`src/rtl/mem_arbiter.sv`:
```
// mem_arbiter: shares one memory port between an instruction-fetch requester
// (I) and a data requester (D). D has priority except when I has waited
// through STARVE_LIMIT consecutive D grants. A memory access that stays busy
// for MEM_TIMEOUT sampled cycles is aborted and flagged on bus_err.
//
// Ports
//   clock, reset          rising-edge clock, synchronous active-high reset
//   i_req/i_address       fetch request (held until i_valid) and word address
//   i_flush               redirect: discards the requested or outstanding fetch
//   i_valid/i_data_out    one-cycle fetch completion pulse and fetched word
//   d_req/d_rw            data request (held until d_valid), 1=read 0=write
//   d_address/d_data_in   data address and store data
//   d_access_size         size code passed through to the memory
//   d_valid/d_data_out    one-cycle data completion pulse and load data
//   stall_f/stall_m       combinational stall levels for the two requesters
//   mem_*                 registered shared memory port
//   mem_data_out/mem_busy memory read data and busy
//   bus_err               sticky timeout flag
module mem_arbiter #(
    parameter int unsigned STARVE_LIMIT = 4,
    parameter int unsigned MEM_TIMEOUT  = 16
) (
    input  logic        clock,
    input  logic        reset,
    input  logic        i_req,
    input  logic [31:0] i_address,
    input  logic        i_flush,
    output logic        i_valid,
    output logic [31:0] i_data_out,
    input  logic        d_req,
    input  logic        d_rw,
    input  logic [31:0] d_address,
    input  logic [31:0] d_data_in,
    input  logic [1:0]  d_access_size,
    output logic        d_valid,
    output logic [31:0] d_data_out,
    output logic        stall_f,
    output logic        stall_m,
    output logic [31:0] mem_address,
    output logic [31:0] mem_data_in,
    output logic [1:0]  mem_access_size,
    output logic        mem_rw,
    output logic        mem_enable,
    input  logic [31:0] mem_data_out,
    input  logic        mem_busy,
    output logic        bus_err
);

    localparam int unsigned SW = 3;
    localparam int unsigned TW = $clog2(MEM_TIMEOUT + 1);

    typedef enum logic [1:0] {
        ST_IDLE   = 2'd0,
        ST_WAIT_I = 2'd1,
        ST_WAIT_D = 2'd2
    } state_t;

    state_t          r_state;
    state_t          w_state_nxt;

    logic [31:0]     r_mem_address;
    logic [31:0]     r_mem_data_in;
    logic [1:0]      r_mem_access_size;
    logic            r_mem_rw;
    logic            r_mem_enable;
    logic            r_i_valid;
    logic [31:0]     r_i_data_out;
    logic            r_d_valid;
    logic [31:0]     r_d_data_out;
    logic            r_bus_err;
    logic [SW-1:0]   r_streak;
    logic [TW-1:0]   r_timeout;
    logic            r_first;   // grant just issued: busy not yet meaningful
    logic            r_done;    // completion cycle: no grant allowed
    logic            r_drop;    // outstanding fetch was flushed

    logic            w_i_elig;
    logic            w_force_i;
    logic            w_tmo_hit;
    logic            w_drop;
    logic [SW-1:0]   w_streak_inc;
    logic            w_grant_i;
    logic            w_grant_d;
    logic            w_sample;
    logic            w_finish;
    logic            w_abort;

    assign w_i_elig     = i_req & ~i_flush;
    assign w_force_i    = w_i_elig & (r_streak == SW'(STARVE_LIMIT));
    assign w_tmo_hit    = (r_timeout == TW'(MEM_TIMEOUT - 1));
    assign w_drop       = r_drop | i_flush;
    assign w_streak_inc = (r_streak == SW'(STARVE_LIMIT)) ? r_streak : r_streak + SW'(1);

    // State register
    always_ff @(posedge clock) begin
        if (reset) begin
            r_state <= ST_IDLE;
        end else begin
            r_state <= w_state_nxt;
        end
    end

    // Next state, arbitration and completion strobes
    always_comb begin
        w_state_nxt = r_state;
        w_grant_i   = 1'b0;
        w_grant_d   = 1'b0;
        w_sample    = 1'b0;
        w_finish    = 1'b0;
        w_abort     = 1'b0;
        case (r_state)
            ST_IDLE: begin
                if (!r_done) begin
                    if (d_req && !w_force_i) begin
                        w_grant_d   = 1'b1;
                        w_state_nxt = ST_WAIT_D;
                    end else if (w_i_elig) begin
                        w_grant_i   = 1'b1;
                        w_state_nxt = ST_WAIT_I;
                    end
                end
            end
            ST_WAIT_I, ST_WAIT_D: begin
                w_sample = ~r_first;
                if (w_sample) begin
                    if (!mem_busy) begin
                        w_finish = 1'b1;
                    end else if (w_tmo_hit) begin
                        w_abort = 1'b1;
                    end
                end
                if (w_finish || w_abort) begin
                    w_state_nxt = ST_IDLE;
                end
            end
            default: w_state_nxt = ST_IDLE;
        endcase
    end

    // Memory port, completion outputs, starvation and timeout bookkeeping
    always_ff @(posedge clock) begin
        if (reset) begin
            r_mem_address     <= '0;
            r_mem_data_in     <= '0;
            r_mem_access_size <= '0;
            r_mem_rw          <= 1'b1;
            r_mem_enable      <= 1'b0;
            r_i_valid         <= 1'b0;
            r_i_data_out      <= '0;
            r_d_valid         <= 1'b0;
            r_d_data_out      <= '0;
            r_bus_err         <= 1'b0;
            r_streak          <= '0;
            r_timeout         <= '0;
            r_first           <= 1'b0;
            r_done            <= 1'b0;
            r_drop            <= 1'b0;
        end else begin
            r_mem_enable <= w_grant_i | w_grant_d;
            r_first      <= w_grant_i | w_grant_d;
            r_done       <= w_finish | w_abort;
            r_i_valid    <= 1'b0;
            r_d_valid    <= 1'b0;

            if (w_grant_d) begin
                r_mem_address     <= d_address;
                r_mem_data_in     <= d_data_in;
                r_mem_access_size <= d_access_size;
                r_mem_rw          <= d_rw;
                r_streak          <= i_req ? w_streak_inc : '0;
            end
            if (w_grant_i) begin
                r_mem_address     <= i_address;
                r_mem_access_size <= 2'b00;
                r_mem_rw          <= 1'b1;
                r_streak          <= '0;
            end

            if (w_grant_i || w_grant_d) begin
                r_timeout <= '0;
                r_drop    <= 1'b0;
            end else if (w_sample && mem_busy && !w_abort) begin
                r_timeout <= r_timeout + TW'(1);
            end

            if (r_state == ST_WAIT_I && i_flush) begin
                r_drop <= 1'b1;
            end

            // Aborted accesses complete with zero data; a dropped fetch stays silent
            if (w_finish || w_abort) begin
                if (r_state == ST_WAIT_D) begin
                    r_d_valid <= 1'b1;
                    if (w_abort) begin
                        r_d_data_out <= '0;
                    end else if (r_mem_rw) begin
                        r_d_data_out <= mem_data_out;
                    end
                end else if (!w_drop) begin
                    r_i_valid    <= 1'b1;
                    r_i_data_out <= w_abort ? 32'h0 : mem_data_out;
                end
            end

            if (w_abort) begin
                r_bus_err <= 1'b1;
            end
        end
    end

    assign mem_address     = r_mem_address;
    assign mem_data_in     = r_mem_data_in;
    assign mem_access_size = r_mem_access_size;
    assign mem_rw          = r_mem_rw;
    assign mem_enable      = r_mem_enable;
    assign i_valid         = r_i_valid;
    assign i_data_out      = r_i_data_out;
    assign d_valid         = r_d_valid;
    assign d_data_out      = r_d_data_out;
    assign bus_err         = r_bus_err;
    assign stall_f         = i_req & ~r_i_valid;
    assign stall_m         = d_req & ~r_d_valid;

endmodule

```
`config.mk`:
```
export PLATFORM = ihp-sg13g2
export DESIGN_NAME = mem_arbiter
export DESIGN_NICKNAME = d
export VERILOG_FILES = /design/src/rtl/mem_arbiter.sv
export SDC_FILE = /design/constraint.sdc
export NUM_CORES = 1
export LEC_CHECK = 0
export ABC_AREA = 1
export BUFFER_PORTS_ARGS = -buffer_cell sg13g2_buf_4
export CAP_MARGIN = 0
export CORE_MARGIN = 20
export CORE_UTILIZATION = 30
export DETAILED_ROUTE_END_ITERATION = 12
export SETUP_SLACK_MARGIN = 0.3
export SYNTH_ARGS = -nofsm -noshare
export SYNTH_HDL_FRONTEND = slang
export SYNTH_SLANG_ARGS = --single-unit
```
`constraint.sdc`:
```
create_clock -name clock -period 1.4 [get_ports clock]
set_clock_uncertainty 0.2 [all_clocks]
set_input_delay 0.14 -clock clock [delete_from_list [all_inputs] [get_ports clock]]
set_output_delay 0.14 -clock clock [all_outputs]
set_load 0.05 [all_outputs]
```
# After elaboration in Yosys (flattened, before gate mapping)
# Index checks and enable logic that the tools add are counted.
dict set report word_totals {
  input_bits 137
  n_memories 0
  romBits 0
  latch_bits 0
  reg_bits 147
  ram_bits 0
}
dict set report op_classes {
  muxes 33
  n_eq_ne 8
  n_div 0
  order_cmp 0
  add_sub_neg 2
  reduce_logical 22
  bitwise_logic 14
  n_shift 0
  n_mul 0
}
# cell count
set op_table {}
lappend op_table {{$mux 32} 5}
lappend op_table {{$mux 1} 21}
lappend op_table {{$reduce_and 3->1} 3}
lappend op_table {{$mux 2} 4}
lappend op_table {{$reduce_or 2->1} 4}
lappend op_table {{$not 1->1} 7}
lappend op_table {{$mux 3} 2}
lappend op_table {{$ne 2x2->1 const B} 3}
lappend op_table {{$reduce_bool 2->1} 3}
lappend op_table {{$add 5x1->5 const B} 1}
lappend op_table {{$eq 5x4->1 const B} 1}
lappend op_table {{$and 1x1->1} 4}
lappend op_table {{$logic_and 1x1->1} 4}
lappend op_table {{$pmux 2 s2} 1}
lappend op_table {{$add 3x1->3 const B} 1}
lappend op_table {{$eq 3x3->1 const B} 1}
lappend op_table {{$logic_or 1x1->1} 3}
lappend op_table {{$ne 3x3->1 const B} 1}
lappend op_table {{$or 1x1->1} 3}
lappend op_table {{$reduce_or 3->1} 1}
lappend op_table {{$eq 2x1->1 const B} 1}
lappend op_table {{$eq 2x2->1 const B} 1}
lappend op_table {{$logic_not 1->1} 2}
lappend op_table {{$logic_not 2->1} 1}
lappend op_table {{$reduce_and 2->1} 1}

# Longest topological paths before layout
# Gate-level depths: netlist of the first run.
dict set report logic_depth {
  depth_word 11
  mapped_depth 13
  depth_no_buf 9
}

# Worst setup path before layout of the first run
# No wires, ideal clock.
dict set report synth_path {
  path_kind {register -> register}
  from {register r_first}
  to {register r_d_data_out[1], in the netlist d_data_out[1]}
  path_stages_with_launch 12
  arrival_time_ps 1110
  synth_period_minus_slack_ps 1431
  setup_time_ps 121
  slack_ps -31
  path_cell_list {dfrbpq_1 -> inv_1 -> nand2_1 -> nor2_2 -> nand2b_2 -> buf_4 -> nand2_1 -> buf_4 -> nand2_2 -> buf_8 -> nand2b_2 -> nor2b_1}
}
dict set report synth_via {
  elab_chain_cells 5
  elab_cells_between_ends 10
  classes_between {7 x mux; 3 x reduce/logical}
}
# element line_no
set synth_rtl {}
lappend synth_rtl {{start, declared} 73} ;# logic r_first;
lappend synth_rtl {{start signal, assigned} 160} ;# r_first <= w_grant_i | w_grant_d;
lappend synth_rtl {{$mux 1} 125} ;# if (w_sample) begin
lappend synth_rtl {{$mux 1 (2 in a row)} 111} ;# case (r_state)
lappend synth_rtl {{$reduce_bool 2->1 (no source line) / $logic_or 1x1->1 (equally long branches)} n/a}
lappend synth_rtl {{$reduce_and 3->1 (no source line)} n/a}
lappend synth_rtl {{end signal, assigned} 197} ;# r_d_data_out <= mem_data_out;
lappend synth_rtl {{end, declared} 69} ;# logic [31:0] r_d_data_out;
# Parallel ways exist; a longest one is shown, timed or not. The select of a mux whose other input is x is not followed.
# A chain may end at the register's enable or synchronous reset.

# Worst setup path in the final report of the first run
dict set report layout_path {
  from {register r_streak[1]}
  to {register r_mem_address[8], in the netlist mem_address[8]}
}
dict set report layout_via {
  elab_chain_cells 8
  elab_cells_between_ends 12
  classes_between {1 x eq/ne; 7 x mux; 1 x bitwise; 3 x reduce/logical}
}
# element line_no
set layout_rtl {}
lappend layout_rtl {{start, declared} 71} ;# logic [SW-1:0] r_streak;
lappend layout_rtl {{start signal, assigned} 170} ;# r_streak <= i_req ? w_streak_inc : '0;
lappend layout_rtl {{$eq 3x3->1 (*)} 89} ;# assign w_force_i = w_i_elig & (r_streak == SW'(STARVE_LIMIT));
lappend layout_rtl {{$and 1x1->1 (*)} 89}
lappend layout_rtl {{$logic_not 1->1 (*)} 114} ;# if (d_req && !w_force_i) begin
lappend layout_rtl {{$logic_and 1x1->1 (*)} 114}
lappend layout_rtl {{$mux 1} 114}
lappend layout_rtl {{$mux 1} 113} ;# if (!r_done) begin
lappend layout_rtl {{$mux 1} 111}
lappend layout_rtl {{$mux 32 / $reduce_bool 2->1 (equally long branches)} n/a}
lappend layout_rtl {{end signal, assigned} 166} ;# r_mem_address <= d_address;
lappend layout_rtl {{end signal, assigned} 173} ;# r_mem_address <= i_address;
lappend layout_rtl {{end, declared} 61} ;# logic [31:0] r_mem_address;
# Every way passes the cells marked *; elsewhere a longest branch is shown, timed or not.

==> impl_summary.txt, run 1 <==
----------------------------------------------------
[Status]
  Status ... finished, violations left
  Violated checks ... hold timing, fanout limit, setup timing

[GRT]
  Total routing resource utilization after global routing ... 0.0847
  Global-route wire length before repair ... 60.5 mm
  Maximum number of pins on one net before global-route repair ... 17
  Initial antenna violation count ... 0
  Via count of the first global-routing pass ... 8,216
  Total congestion overflow ... 0

[Min path]
  Class of the tightest hold or removal check ... input pin to flip-flop

[Synthesis]
  Number of distinct library cell variants in the gate-level netlist after synthesis ... 28
  Synth area leader ... sg13g2_dfrbpq_1
  Number of instances in the synthesized netlist ... 858
  Most used flip-flop cell after synthesis ... sg13g2_dfrbpq_1
  Flip-flop and latch count after synthesis ... 147
  Sequential cell area fraction in the yosys report ... 0.537
  Post-Syn Area ... 13,400 um^2
  Yosys synthesis warning count ... 1
  Top cell type's share of synthesized area ... 0.537
  Leading post-synthesis cells by cell area ... sg13g2_dfrbpq_1 54%, sg13g2_nand2_1 11%, sg13g2_nor2b_1 4.7%
  Mean Syn Cell Area ... 15.6 um^2

[Pwr]
  Combinational Power Share ... 0.180
  Power share of the sequential group ... 0.453
  Clock power frac ... 0.368
  Net switching share of the total power ... 0.207
  Maximum vdd ir drop ... 0.0202 V
  Pwr Density ... 525 nW/um^2
  P_sw ... 2.79 mW
  Cell internal pwr ... 10.7 mW
  Overall power ... 13.5 mW
  Leakage power ... 1450 nW

[Clock tree]
  CTS buffer count ... 49
  Total number of clock tree sinks ... 147
  Clock tree from TritonCTS ... done
  Worst-Skew Late Latency ... 370 ps
  Maximum clock path buffer count ... 3
  Clock slew at reported path FFs ... 30 ps
  Root Buffer Master ... sg13g2_buf_8
  CTS H-Tree Depth ... 5

[Timing]
  Unrepaired setup endpoints after global routing ... true
  Max-slew violation count ... 0
  Setup TNS ... -104 ps
  Worst Hold Slack ... -50.7 ps
  Final count of negative-setup-slack endpoints ... 14
  Final WS setup ... -37.4 ps
  Pins over their fanout limit ... 1
  Relative slew slack ... 0.911
  Transition time at the pin with the least slew margin ... 223 ps
  Count of final hold-check violations ... 5
  Post-route fraction of the period consumed by the critical path ... 1.03
  Achievable clock frequency ... 0.696 GHz
  Minimum clock period after layout ... 1440 ps

[Floorplan]
  Horizontal die dimension ... 251 um
  Chip Height ... 251 um
  Starting density of the core ... 0.305
  Standard-cell rows ... 55
  Die Footprint ... 63,200 um^2
  Area of the core region ... 43,900 um^2
  Number of top-level pins ... 274
  Num tapcells ... 0

[Setup path]
  CP Data Arrival Time ... 1490 ps
  Required time of the worst setup path ... 1450 ps
  Flop2flop setup slack ... -40 ps
  Type of element launching the critical path ... flip-flop
  CP max FO ... 8
  Setup Crit Path Kind ... flip-flop to flip-flop
  Type of element capturing the critical path ... flip-flop

[Placement]
  Post-detail-place hpwl ... 29.2 mm
  Dpl cells ... 1,333
  Worst slack at placement ... -151 ps
  Port buffer count ... 273
  Routability congestion estimate ... 0.562

[Finish]
  Diode count ... 0
  Filler-free cell count of the finished design ... 1,573
  Share of layout cells above drive strength 1 ... 0.413
  Relative area change from synthesis to final layout ... 92.0%
  Nets@finish ... 1,699

[Flow run]
  Max-capacitance violation count ... 0

[Drt]
  Total Metal4 wirelength after detailed routing ... 880 um
  Remaining antenna violation count after routing ... 0
  Per-cell routed wire length ... 26.4 um
  Metal3 Routed Length ... 18.0 mm
  Overall routed net length ... 41.6 mm
  Vias per cell ... 4.94
  Pre-antenna DRT Iters ... 4
  Initial DRC Count ... 393
  Post-route Metal2 wirelength ... 22.7 mm
  Via count ... 7,774
  Post-route DRC violation count ... 0

----------------------------------------------------
==> Yosys cell counts (2+ instances only) <==
cell type,count
sg13g2_nand2_2,43
sg13g2_nor3_2,2
sg13g2_buf_4,5
sg13g2_buf_1,26
sg13g2_nand3_1,42
sg13g2_inv_1,44
sg13g2_dfrbpq_1,147
sg13g2_nand4_1,34
sg13g2_nor2b_1,70
sg13g2_nor3_1,34
sg13g2_buf_8,10
sg13g2_buf_2,22
sg13g2_nor2_2,7
sg13g2_nand2_1,208
sg13g2_nor4_1,3
sg13g2_nor2_1,47
sg13g2_a21oi_1,40
sg13g2_and2_1,2
sg13g2_o21ai_1,32
sg13g2_nand2b_1,22
sg13g2_nand2b_2,11
==> sequential cells by signal, indices dropped and copies added (netlist names) <==
signal           count
mem_address         32
r_drop               1
r_done               1
i_valid              1
d_data_out          32
d_valid              1
mem_data_in         32
r_state              2
r_streak             3
mem_rw               1
i_data_out          32
r_first              1
r_timeout            5
bus_err              1
mem_access_size      2
==> cells in the final DEF, fill, tap and decap left out, types with 3 or more instances in the layout <==
master,synthesis,layout
sg13g2_buf_16,0,53
sg13g2_buf_4,5,248
sg13g2_nor3_2,2,21
sg13g2_o21ai_1,32,32
sg13g2_nor2_2,7,26
sg13g2_a21oi_1,40,29
sg13g2_inv_1,44,52
sg13g2_nand2b_1,22,22
sg13g2_tiehi,1,147
sg13g2_a21oi_2,1,12
sg13g2_nand4_1,34,34
sg13g2_nand2b_2,11,11
sg13g2_dfrbpq_1,147,132
sg13g2_nor3_1,34,15
sg13g2_nor2b_1,70,28
sg13g2_nand3_1,42,42
sg13g2_nand2_2,43,85
sg13g2_nor2_1,47,28
sg13g2_nand2_1,208,166
sg13g2_inv_2,1,3
sg13g2_buf_2,22,29
sg13g2_buf_1,26,52
sg13g2_buf_8,10,98
sg13g2_dfrbpq_2,0,15
sg13g2_dlygate4sd3_1,0,139
sg13g2_nor2b_2,0,42
==> layout make-up <==
| cell class | count | area (um^2) |
|---|---|---|
| clock buffers | 49 | 1500 |
| clock inverters | 13 | 70.8 |
| fillers | 2161 | 18200 |
| inverters | 46 | 316 |
| multi-input cells | 601 | 5840 |
| flip-flops and latches | 147 | 7230 |
| tie cells | 147 | 1070 |
| repair buffers | 570 | 9720 |
==> routing by layer <==
metal | track usage | vias up | part of all wire
Metal5 | 0 | - | 0
Metal1 | - | 4149 | -
Metal4 | 0.00277 | 0 | 0.021
Metal2 | 0.212 | 3499 | 0.55
Metal3 | 0.132 | 126 | 0.43
==> cells by family after synthesis <==
logic type                after synthesis  share of synthesized area
xor gates and xnor gates                2                    0.00217
and+or+nand+nor                       526                      0.339
other                                   1                   0.000541
DFF                                   147                      0.537
AOI/OAI and AO/OA                      73                     0.0498
buffers and inverters                 109                     0.0712
==> repair_timing <==
item | CTS | global route
endpoints found under the hold margin | 141 | 5
gates cloned | 0 | 0
setup endpoints to repair | 150 | 174
pin swaps | 32 | 36
setup buffers | 25 | 14
gates resized for setup | 193 | 135
hold buffers | 138 | 1
==> power by group through the flow <==
stage / Sequential, mW / Combinational, mW / Clock, mW
2_1_floorplan: 6.51 / 0.610 / 0
3_3_place_gp: 6.15 / 1.67 / 0
3_5_place_dp: 6.16 / 1.68 / 0
4_1_cts: 6.11 / 2.25 / 5.05
5_1_grt: 6.14 / 2.57 / 5.29
6_report: 6.12 / 2.43 / 4.97
==> path summary, 6_finish.rpt <==
| check | start | end | depth (start not counted) |
|---|---|---|---|
| max | r_streak[1] | mem_address[8] | 10 |
| min | mem_busy | r_done | 6 |
| min reg2reg | mem_data_in[14] | mem_data_in[14] | 2 |
| max reg2reg | r_streak[1] | mem_address[8] | 10 |
==> critical path, stage by stage, from the launching register on <==
cell and delay, ps:
sg13g2_dfrbpq_2 190, sg13g2_nor2_2 70, sg13g2_nand3_1 130, sg13g2_nand2_2 60
sg13g2_nand3_1 150, sg13g2_buf_4 150, sg13g2_buf_1 110, sg13g2_nand2_1 60
sg13g2_nand2_1 100, sg13g2_nand2_2 60, sg13g2_nand2_1 40
==> per-stage QoR <==
step / util / area, um^2
2_1_floorplan: - / 14900
3_3_place_gp: 0.433 / 19000
3_5_place_dp: 0.433 / 19000
4_1_cts: 0.562 / 24700
5_1_grt: 0.586 / 25700
6_report: 0.586 / 25700
Note: power is estimated with default switching activity, not from simulation.
==> run 2: changes to the inputs <==
--- a/config.mk
+++ b/config.mk
@@ -6,5 +6,4 @@
 export NUM_CORES = 1
 export LEC_CHECK = 0
-export ABC_AREA = 1
 export BUFFER_PORTS_ARGS = -buffer_cell sg13g2_buf_4
 export CAP_MARGIN = 0
@@ -16,2 +15,3 @@
 export SYNTH_HDL_FRONTEND = slang
 export SYNTH_SLANG_ARGS = --single-unit
+export TNS_END_PERCENT = 50
==> constraint.sdc (replaced) <==
create_clock -name clock -period 1.4 [get_ports clock]
set_clock_uncertainty 0.2 [all_clocks]
set_input_delay 0.28 -clock clock [delete_from_list [all_inputs] [get_ports clock]]
set_output_delay 0.28 -clock clock [all_outputs]
set_load 0.05 [all_outputs]
==> run 2 against run 1 <==
The flow finishes with violations (fanout limit, setup timing). Clock power barely moved. Utilization increased by 2.2 points. Combinational power decreased by 2%. Worst hold slack gained 83 ps.
==> impl_summary.txt, run 2 <==
----------------------------------------------------
[Pwr]
  Cell internal pwr ... 10.7 mW (-0.31%)
  Combinational Power Share ... 0.176 (-0.004)
  Pwr Density ... 542 nW/um^2 (+3.3%)
  Power share of the sequential group ... 0.454 (about the same)
  P_sw ... 2.73 mW (-2.3%)
  Maximum vdd ir drop ... 0.0145 V (-28%)
  Clock power frac ... 0.369 (about the same)
  Leakage power ... 1300 nW (-9.8%)
  Overall power ... 13.4 mW (-0.72%)
  Net switching share of the total power ... 0.203 (-0.00330)

[Timing]
  Count of final hold-check violations ... 0 (-5)
  Minimum clock period after layout ... 1490 ps (+54.9 ps)
  Final count of negative-setup-slack endpoints ... 55 (+41)
  Max-slew violation count ... 0 (unchanged)
  Achievable clock frequency ... 0.670 GHz (-3.7%)
  Final WS setup ... -92.3 ps (-54.9 ps)
  Relative slew slack ... 0.883 (-0.0280)
  Transition time at the pin with the least slew margin ... 294 ps (+70.2 ps)
  Pins over their fanout limit ... 1 (unchanged)
  Setup TNS ... -1290 ps (-1180 ps)
  Post-route fraction of the period consumed by the critical path ... 1.07 (+0.0392)
  Unrepaired setup endpoints after global routing ... true

[GRT]
  Maximum number of pins on one net before global-route repair ... 17 (unchanged)
  Initial antenna violation count ... 0 (unchanged)
  Total routing resource utilization after global routing ... 0.0860 (+0.00136)
  Global-route wire length before repair ... 57.7 mm (-4.6%)
  Via count of the first global-routing pass ... 7,748 (-5.7%)
  Total congestion overflow ... 0 (unchanged)

[Clock tree]
  Clock tree from TritonCTS ... done
  Clock slew at reported path FFs ... 30 ps (about the same)
  Root Buffer Master ... sg13g2_buf_8
  Maximum clock path buffer count ... 3 (unchanged)
  Worst-Skew Late Latency ... 370 ps (about the same)
  CTS buffer count ... 49 (unchanged)
  CTS H-Tree Depth ... 5 (unchanged)
  Total number of clock tree sinks ... 147 (unchanged)

[Floorplan]
  Number of top-level pins ... 274 (unchanged)
  Standard-cell rows ... 53 (-3.6%)
  Horizontal die dimension ... 244 um (-3.1%)
  Area of the core region ... 40,700 um^2 (-7.4%)
  Starting density of the core ... 0.305 (about the same)
  Die Footprint ... 59,300 um^2 (-6.2%)
  Num tapcells ... 0 (unchanged)
  Chip Height ... 244 um (-3.1%)

[Finish]
  Diode count ... 0 (unchanged)
  Highest-count cells in the layout ignoring fill and taps ... 204 x sg13g2_buf_4, 147 x sg13g2_tiehi, 146 x sg13g2_buf_8
  Final std cell area, no fill ... 24,700 um^2 (-3.9%)
  Share of layout cells above drive strength 1 ... 0.428 (+0.0157)
  Commonest non-fill, non-tap cell in the layout ... sg13g2_buf_4
  Relative area change from synthesis to final layout ... 99.1%
  Nets@finish ... 1,562 (-8.1%)

[Status]
  Violated checks ... fanout limit, setup timing
  Status ... finished, violations left

[Setup path]
  Number of cell instances on the worst register-to-register path ... 8 (-2)
  Type of element launching the critical path ... flip-flop
  CP Data Arrival Time ... 1510 ps (+20 ps)
  Required time of the worst setup path ... 1410 ps (-40 ps)
  Flop2flop setup slack ... -90 ps (-50 ps)
  Type of element capturing the critical path ... flip-flop
  CP max FO ... 8 (unchanged)
  Start of the worst register-to-register path ... r_state[0]
  Reg-to-reg critical path endpoint ... mem_address[29]
  Setup Crit Path Kind ... flip-flop to flip-flop

[Drt]
  Vias per cell ... 5.27 (+6.6%)
  Per-cell routed wire length ... 29.1 um (+10%)
  Via count ... 7,562 (-2.7%)
  Post-route DRC violation count ... 0 (unchanged)
  Post-route Metal2 wirelength ... 25.3 mm (+11%)
  Pre-antenna DRT Iters ... 4 (unchanged)
  Remaining antenna violation count after routing ... 0 (unchanged)
  Initial DRC Count ... 595 (+51%)
  Max layer used ... Metal5
  Overall routed net length ... 41.8 mm (+0.45%)
  Total Metal4 wirelength after detailed routing ... 1.84 mm (+110%)
  Metal3 Routed Length ... 14.6 mm (-19%)

[Min path]
  Startpoint of the tightest hold check path ... d_req
  Worst hold path depth ... 4 (-2)
  Worst Hold End ... r_state[0]
  Class of the tightest hold or removal check ... input pin to flip-flop

[Placement]
  Port buffer count ... 273 (unchanged)
  Cell area after placement ... 18,100 um^2 (-4.7%)
  Post-detail-place hpwl ... 27.7 mm (-4.9%)
  Routability congestion estimate ... 0.507 (-9.7%)

[Synthesis]
  Number of distinct library cell variants in the gate-level netlist after synthesis ... 33 (+18%)
  Post-Syn Area ... 12,400 um^2 (-7.3%)
  Mean Syn Cell Area ... 17.5 um^2 (+12%)
  Synth area leader ... sg13g2_dfrbpq_1
  Leading post-synthesis cells by cell area ... sg13g2_dfrbpq_1 58%, sg13g2_nand2_1 9.8%, sg13g2_a21oi_1 5.3%
  Number of instances in the synthesized netlist ... 712 (-17%)
  Cell types with the highest counts after synthesis ... 168 x sg13g2_nand2_1, 147 x sg13g2_dfrbpq_1, 72 x sg13g2_a21oi_1
  Top cell type's share of synthesized area ... 0.580 (+0.0423)
  Flip-flop and latch count after synthesis ... 147 (unchanged)
  Most repeated cell in the gate-level netlist after synthesis ... sg13g2_nand2_1
  Sequential cell area fraction in the yosys report ... 0.580 (+0.0423)
  Yosys synthesis warning count ... 1 (unchanged)
  Most used flip-flop cell after synthesis ... sg13g2_dfrbpq_1

[Flow run]
  Max-capacitance violation count ... 0 (unchanged)

----------------------------------------------------
## run 2: changes by cell type in the layout (fill, tap and decap cells not counted), moves of 27 or more
cell | before | now
sg13g2_dfrbpq_2 | 15 | 56
sg13g2_inv_1 | 52 | 79
sg13g2_buf_8 | 98 | 146
sg13g2_nand2_1 | 166 | 106
sg13g2_o21ai_1 | 32 | 69
sg13g2_nor2b_2 | 42 | 7
sg13g2_dfrbpq_1 | 132 | 91
sg13g2_nand4_1 | 34 | 2
sg13g2_a21oi_2 | 12 | 66
sg13g2_buf_4 | 248 | 204
sg13g2_a221oi_1 | 0 | 32
## run 2: how the worst max path moves through the flow
| stage | start | endpoint | cells after the start |
|---|---|---|---|
| global placement | i_req | mem_data_in[31] | 8 |
| detailed placement | i_req | mem_address[29] | 8 |
| floorplan | i_req | mem_rw | 7 |
| finish | r_state[0] | mem_address[29] | 8 |
| global route | r_state[0] | r_streak[2] | 10 |
| CTS | r_timeout[2] | i_data_out[5] | 9 |
## run 2: area by class of cell
cell class,count,area [um^2]
clock buffers,49,1500
clock inverters,13,70.8
fillers,1955,15900
inverters,66,359
multi-input cells,442,4590
flip-flops and latches,147,7300
tie cells,147,1070
repair buffers,572,9850
## run 2: what timing repair did
item	CTS	global route
hold buffers	132	0
setup buffers	36	18
pin swaps	94	95
gates cloned	0	0
endpoints found under the setup margin	283	284
resized for setup	160	195
hold endpoints to repair	132	0
## run 2: power by group through the flow
stage | sequential, mW | combinational (mW) | clock [mW]
finish | 6.10 | 2.37 | 4.96
global route | 6.11 | 2.49 | 5.23
CTS | 6.05 | 2.08 | 5.00
detailed placement | 6.09 | 1.53 | 0
global placement | 6.09 | 1.53 | 0
floorplan | 6.39 | 0.521 | 0
## run 2: critical path: stages (launching register included)
cell             delay (ps)
sg13g2_dfrbpq_2         200
sg13g2_nor3_2           170
sg13g2_buf_1            120
sg13g2_nand2_2           70
sg13g2_nor2b_2          110
sg13g2_buf_8            150
sg13g2_buf_16            90
sg13g2_a21oi_2           60
sg13g2_a221oi_1         170
## run 2: cell families (layout without fill, tap and decap cells)
| kind of cell | Yosys count | count (layout) | share of synthesized area |
|---|---|---|---|
| AO/OA/AOI/OAI | 181 | 181 | 0.148 |
| XOR/XNOR | 1 | 1 | 0.00117 |
| buffers and inverters | 122 | 700 | 0.101 |
| flip-flops | 147 | 147 | 0.580 |
| multiplexers | 2 | 2 | 0.00292 |
| other | 1 | 147 | 0.000584 |
| AND/OR/NAND/NOR | 258 | 258 | 0.167 |
## run 2: per-layer routing
layer   vias to the layer above  track usage
Metal1                     3797            -
Metal4                        3      0.00654
Metal5                        -            0
Metal2                     3547        0.239
Metal3                      215        0.114
## run 2: metrics by stage
stage	setup slack [ps]	utilization	hold slack, ps	instances
2_1_floorplan	43.5	-	74.9	858
3_3_place_gp	-35.8	0.445	78.0	1188
3_5_place_dp	-44.4	0.445	83.4	1188
4_1_cts	-15.1	0.573	8.47	1418
5_1_grt	-137	0.608	24.0	1436
6_report	-92.3	0.608	31.9	1436
==> run 3: changes to the inputs <==
- BUFFER_PORTS_ARGS: -buffer_cell sg13g2_buf_4 -> unset
- DONT_BUFFER_PORTS: unset -> 1
==> run 3 against run 2 <==
The flow finishes with violations (hold timing, fanout limit, setup timing). Clock power about the same. Setup slack got worse by 25 ps. Sequential cell count unchanged. Via count decreased by 10%. First-iteration DRC count decreased by 0.50%. Wire length decreased by 8.5%. Total power decreased by 4.5%. Fmax decreased by 1.6%. Critical path depth unchanged. Worst hold slack got worse by 260 ps. Highest routed layer unchanged.
==> impl_summary.txt, run 3 (synthesis gave the netlist of run 2 again) <==
----------------------------------------------------
[Drt]
  Remaining antenna violation count after routing ... 0 (unchanged)
  Post-route Metal2 wirelength ... 21.7 mm (-14%)
  Via count ... 6,803 (-10%)
  Post-route DRC violation count ... 0 (unchanged)
  Overall routed net length ... 38.2 mm (-8.5%)
  Per-cell routed wire length ... 32.8 um (+13%)
  Total Metal4 wirelength after detailed routing ... 3.02 mm (+64%)
  Pre-antenna DRT Iters ... 5 (+1)
  Vias per cell ... 5.83 (+11%)
  Metal3 Routed Length ... 13.5 mm (-7.5%)
  Initial DRC Count ... 592 (-0.50%)

[Setup path]
  Stages on worst setup path ... 8 (unchanged)
  Crit-path cells ... nor2b_2, buf_2, nand2b_1, a21oi_2, buf_8, buf_16, a21oi_2, a221oi_1
  Number of cell instances on the worst register-to-register path ... 8 (unchanged)
  Cell with the biggest individual delay on the critical path ... sg13g2_a221oi_1
  Setup Crit Path Kind ... flip-flop to flip-flop
  Largest stage delay on the critical path ... 210 ps (about the same)
  Crit-path leading delay family ... compound AO/OA/AOI/OAI gates
  Required time of the worst setup path ... 1390 ps (-20 ps)
  CP Data Arrival Time ... 1510 ps (about the same)
  Type of element capturing the critical path ... flip-flop
  Buffers plus inverters on the worst setup path ... 3 (unchanged)
  Launching element of the worst setup path ... r_streak[2]
  Type of element launching the critical path ... flip-flop
  Start of the worst register-to-register path ... r_streak[2]
  Cell repeated most along the worst path ... sg13g2_a21oi_2
  CP max FO ... 4 (-4)

[Placement]
  Worst slack at placement ... -110 ps (-66.1 ps)
  Post-detail-place hpwl ... 24.3 mm (-13%)
  Dpl cells ... 908 (-24%)
  Port buffer count ... 0 (-100%)
  Cell area after placement ... 13,900 um^2 (-23%)
  Routability congestion estimate ... 0.508 (+0.20%)

[GRT]
  Total congestion overflow ... 0 (unchanged)
  Initial antenna violation count ... 0 (unchanged)
  Via count of the first global-routing pass ... 6,533 (-16%)
  Global-route wire length before repair ... 52.7 mm (-8.7%)
  Total routing resource utilization after global routing ... 0.0802 (-0.00588)
  Maximum number of pins on one net before global-route repair ... 76 (+59)

[Finish]
  Nets@finish ... 1,293 (-17%)
  Commonest non-fill, non-tap cell in the layout ... sg13g2_tiehi
  Final std cell area, no fill ... 20,200 um^2 (-18%)
  Relative area change from synthesis to final layout ... 62.3%
  Highest-count cells in the layout ignoring fill and taps ... 147 x sg13g2_tiehi, 137 x sg13g2_dfrbpq_2, 132 x sg13g2_dlygate4sd3_1
  Filler-free cell count of the finished design ... 1,167 (-19%)
  Share of layout cells above drive strength 1 ... 0.378 (-0.0504)
  Diode count ... 0 (unchanged)

[Timing]
  Relative slew slack ... 0.880 (-0.00259)
  Post-route fraction of the period consumed by the critical path ... 1.08 (+0.0177)
  Achievable clock frequency ... 0.659 GHz (-1.6%)
  Final WS setup ... -117 ps (-24.8 ps)
  Pins over their fanout limit ... 1 (unchanged)
  Max-slew violation count ... 0 (unchanged)
  Unrepaired setup endpoints after global routing ... true
  Transition time at the pin with the least slew margin ... 300 ps (+6.49 ps)
  Worst Hold Slack ... -230 ps (-262 ps)
  Final count of negative-setup-slack endpoints ... 110 (+100%)
  Count of final hold-check violations ... 82 (+82)
  Minimum clock period after layout ... 1520 ps (+24.8 ps)

[Floorplan]
  Standard-cell rows ... 53 (unchanged)
  Die Footprint ... 59,300 um^2 (unchanged)
  Number of top-level pins ... 274 (unchanged)
  Horizontal die dimension ... 244 um (unchanged)
  Chip Height ... 244 um (unchanged)
  Starting density of the core ... 0.305 (unchanged)
  Area of the core region ... 40,700 um^2 (unchanged)
  Num tapcells ... 0 (unchanged)

[Pwr]
  Pwr Density ... 635 nW/um^2 (+17%)
  Maximum vdd ir drop ... 0.0263 V (+81%)
  Leakage power ... 1500 nW (+15%)
  Overall power ... 12.8 mW (-4.5%)

[Clock tree]
  Root Buffer Master ... sg13g2_buf_8
  CTS buffer count ... 49 (unchanged)
  Clock slew at reported path FFs ... 30 ps (about the same)
  CTS H-Tree Depth ... 5 (unchanged)
  Maximum clock path buffer count ... 3 (unchanged)
  Worst-Skew Late Latency ... 370 ps (about the same)
  Total number of clock tree sinks ... 147 (unchanged)
  Cts hold-fix bufs ... 132 (unchanged)
  Clock tree from TritonCTS ... done

[Flow run]
  Max-capacitance violation count ... 0 (unchanged)

[Min path]
  Class of the tightest hold or removal check ... input pin to flip-flop
  Startpoint of the tightest hold check path ... reset
  Worst hold path depth ... 1 (-3)

[Status]
  Status ... finished, violations left
  Violated checks ... hold timing, fanout limit, setup timing

----------------------------------------------------
## run 3: power by group
part           internal (mW)  total, mW  switching [mW]
registers               6.03       6.48           0.449
logic                  0.797       1.40           0.601
clock network           3.41       4.94            1.53
total                   10.2       12.8            2.58
## run 3: metal layers
metal / vias up / GRT usage / share of wire
Metal1: 3244 / - / -
Metal2: 3214 / 0.224 / 0.57
Metal3: 343 / 0.102 / 0.35
Metal4: 2 / 0.00973 / 0.079
Metal5: - / 0 / 0.000026
## run 3: repair_timing
item,CTS,global route
gates cloned,0,0
hold endpoints to repair,142,76
setup buffers,37,28
pin swaps,100,66
setup endpoints to repair,282,284
resized for setup,304,81
## run 3: layout make-up
cell class,count,area [um^2]
fill,2164,20500
multi-input combinational,442,4590
clock inverter,13,70.8
clock buffer,49,1500
inverter,66,359
tie,147,1070
timing repair buffer,303,5130
sequential,147,7450
## run 3: worst reg2reg max path: cells and delay by family, from the launching register on
family | cells | stage delay, ps
compound gates | 3 | 430
buf+inv | 3 | 330
simple gates | 2 | 210
flops | 1 | 180
## run 3: final timing paths
| check | slack, ps | to |
|---|---|---|
| worst max-delay path | -120 | mem_address[12] |
| worst min-delay path | -230 | mem_data_in[5] |
| worst max register to register | -120 | mem_address[12] |
| worst min register to register | 120 | r_drop |
## run 3: per-stage QoR
| stage | TNS [ps] | util | hold WS, ps |
|---|---|---|---|
| finish | -5480 | 0.496 | -230 |
| global placement | -1020 | 0.342 | 90.1 |
| global route | -15040 | 0.496 | -244 |
| CTS | -1620 | 0.478 | -216 |
| detailed placement | -2950 | 0.342 | 102 |
| floorplan | 0 | - | 74.9 |
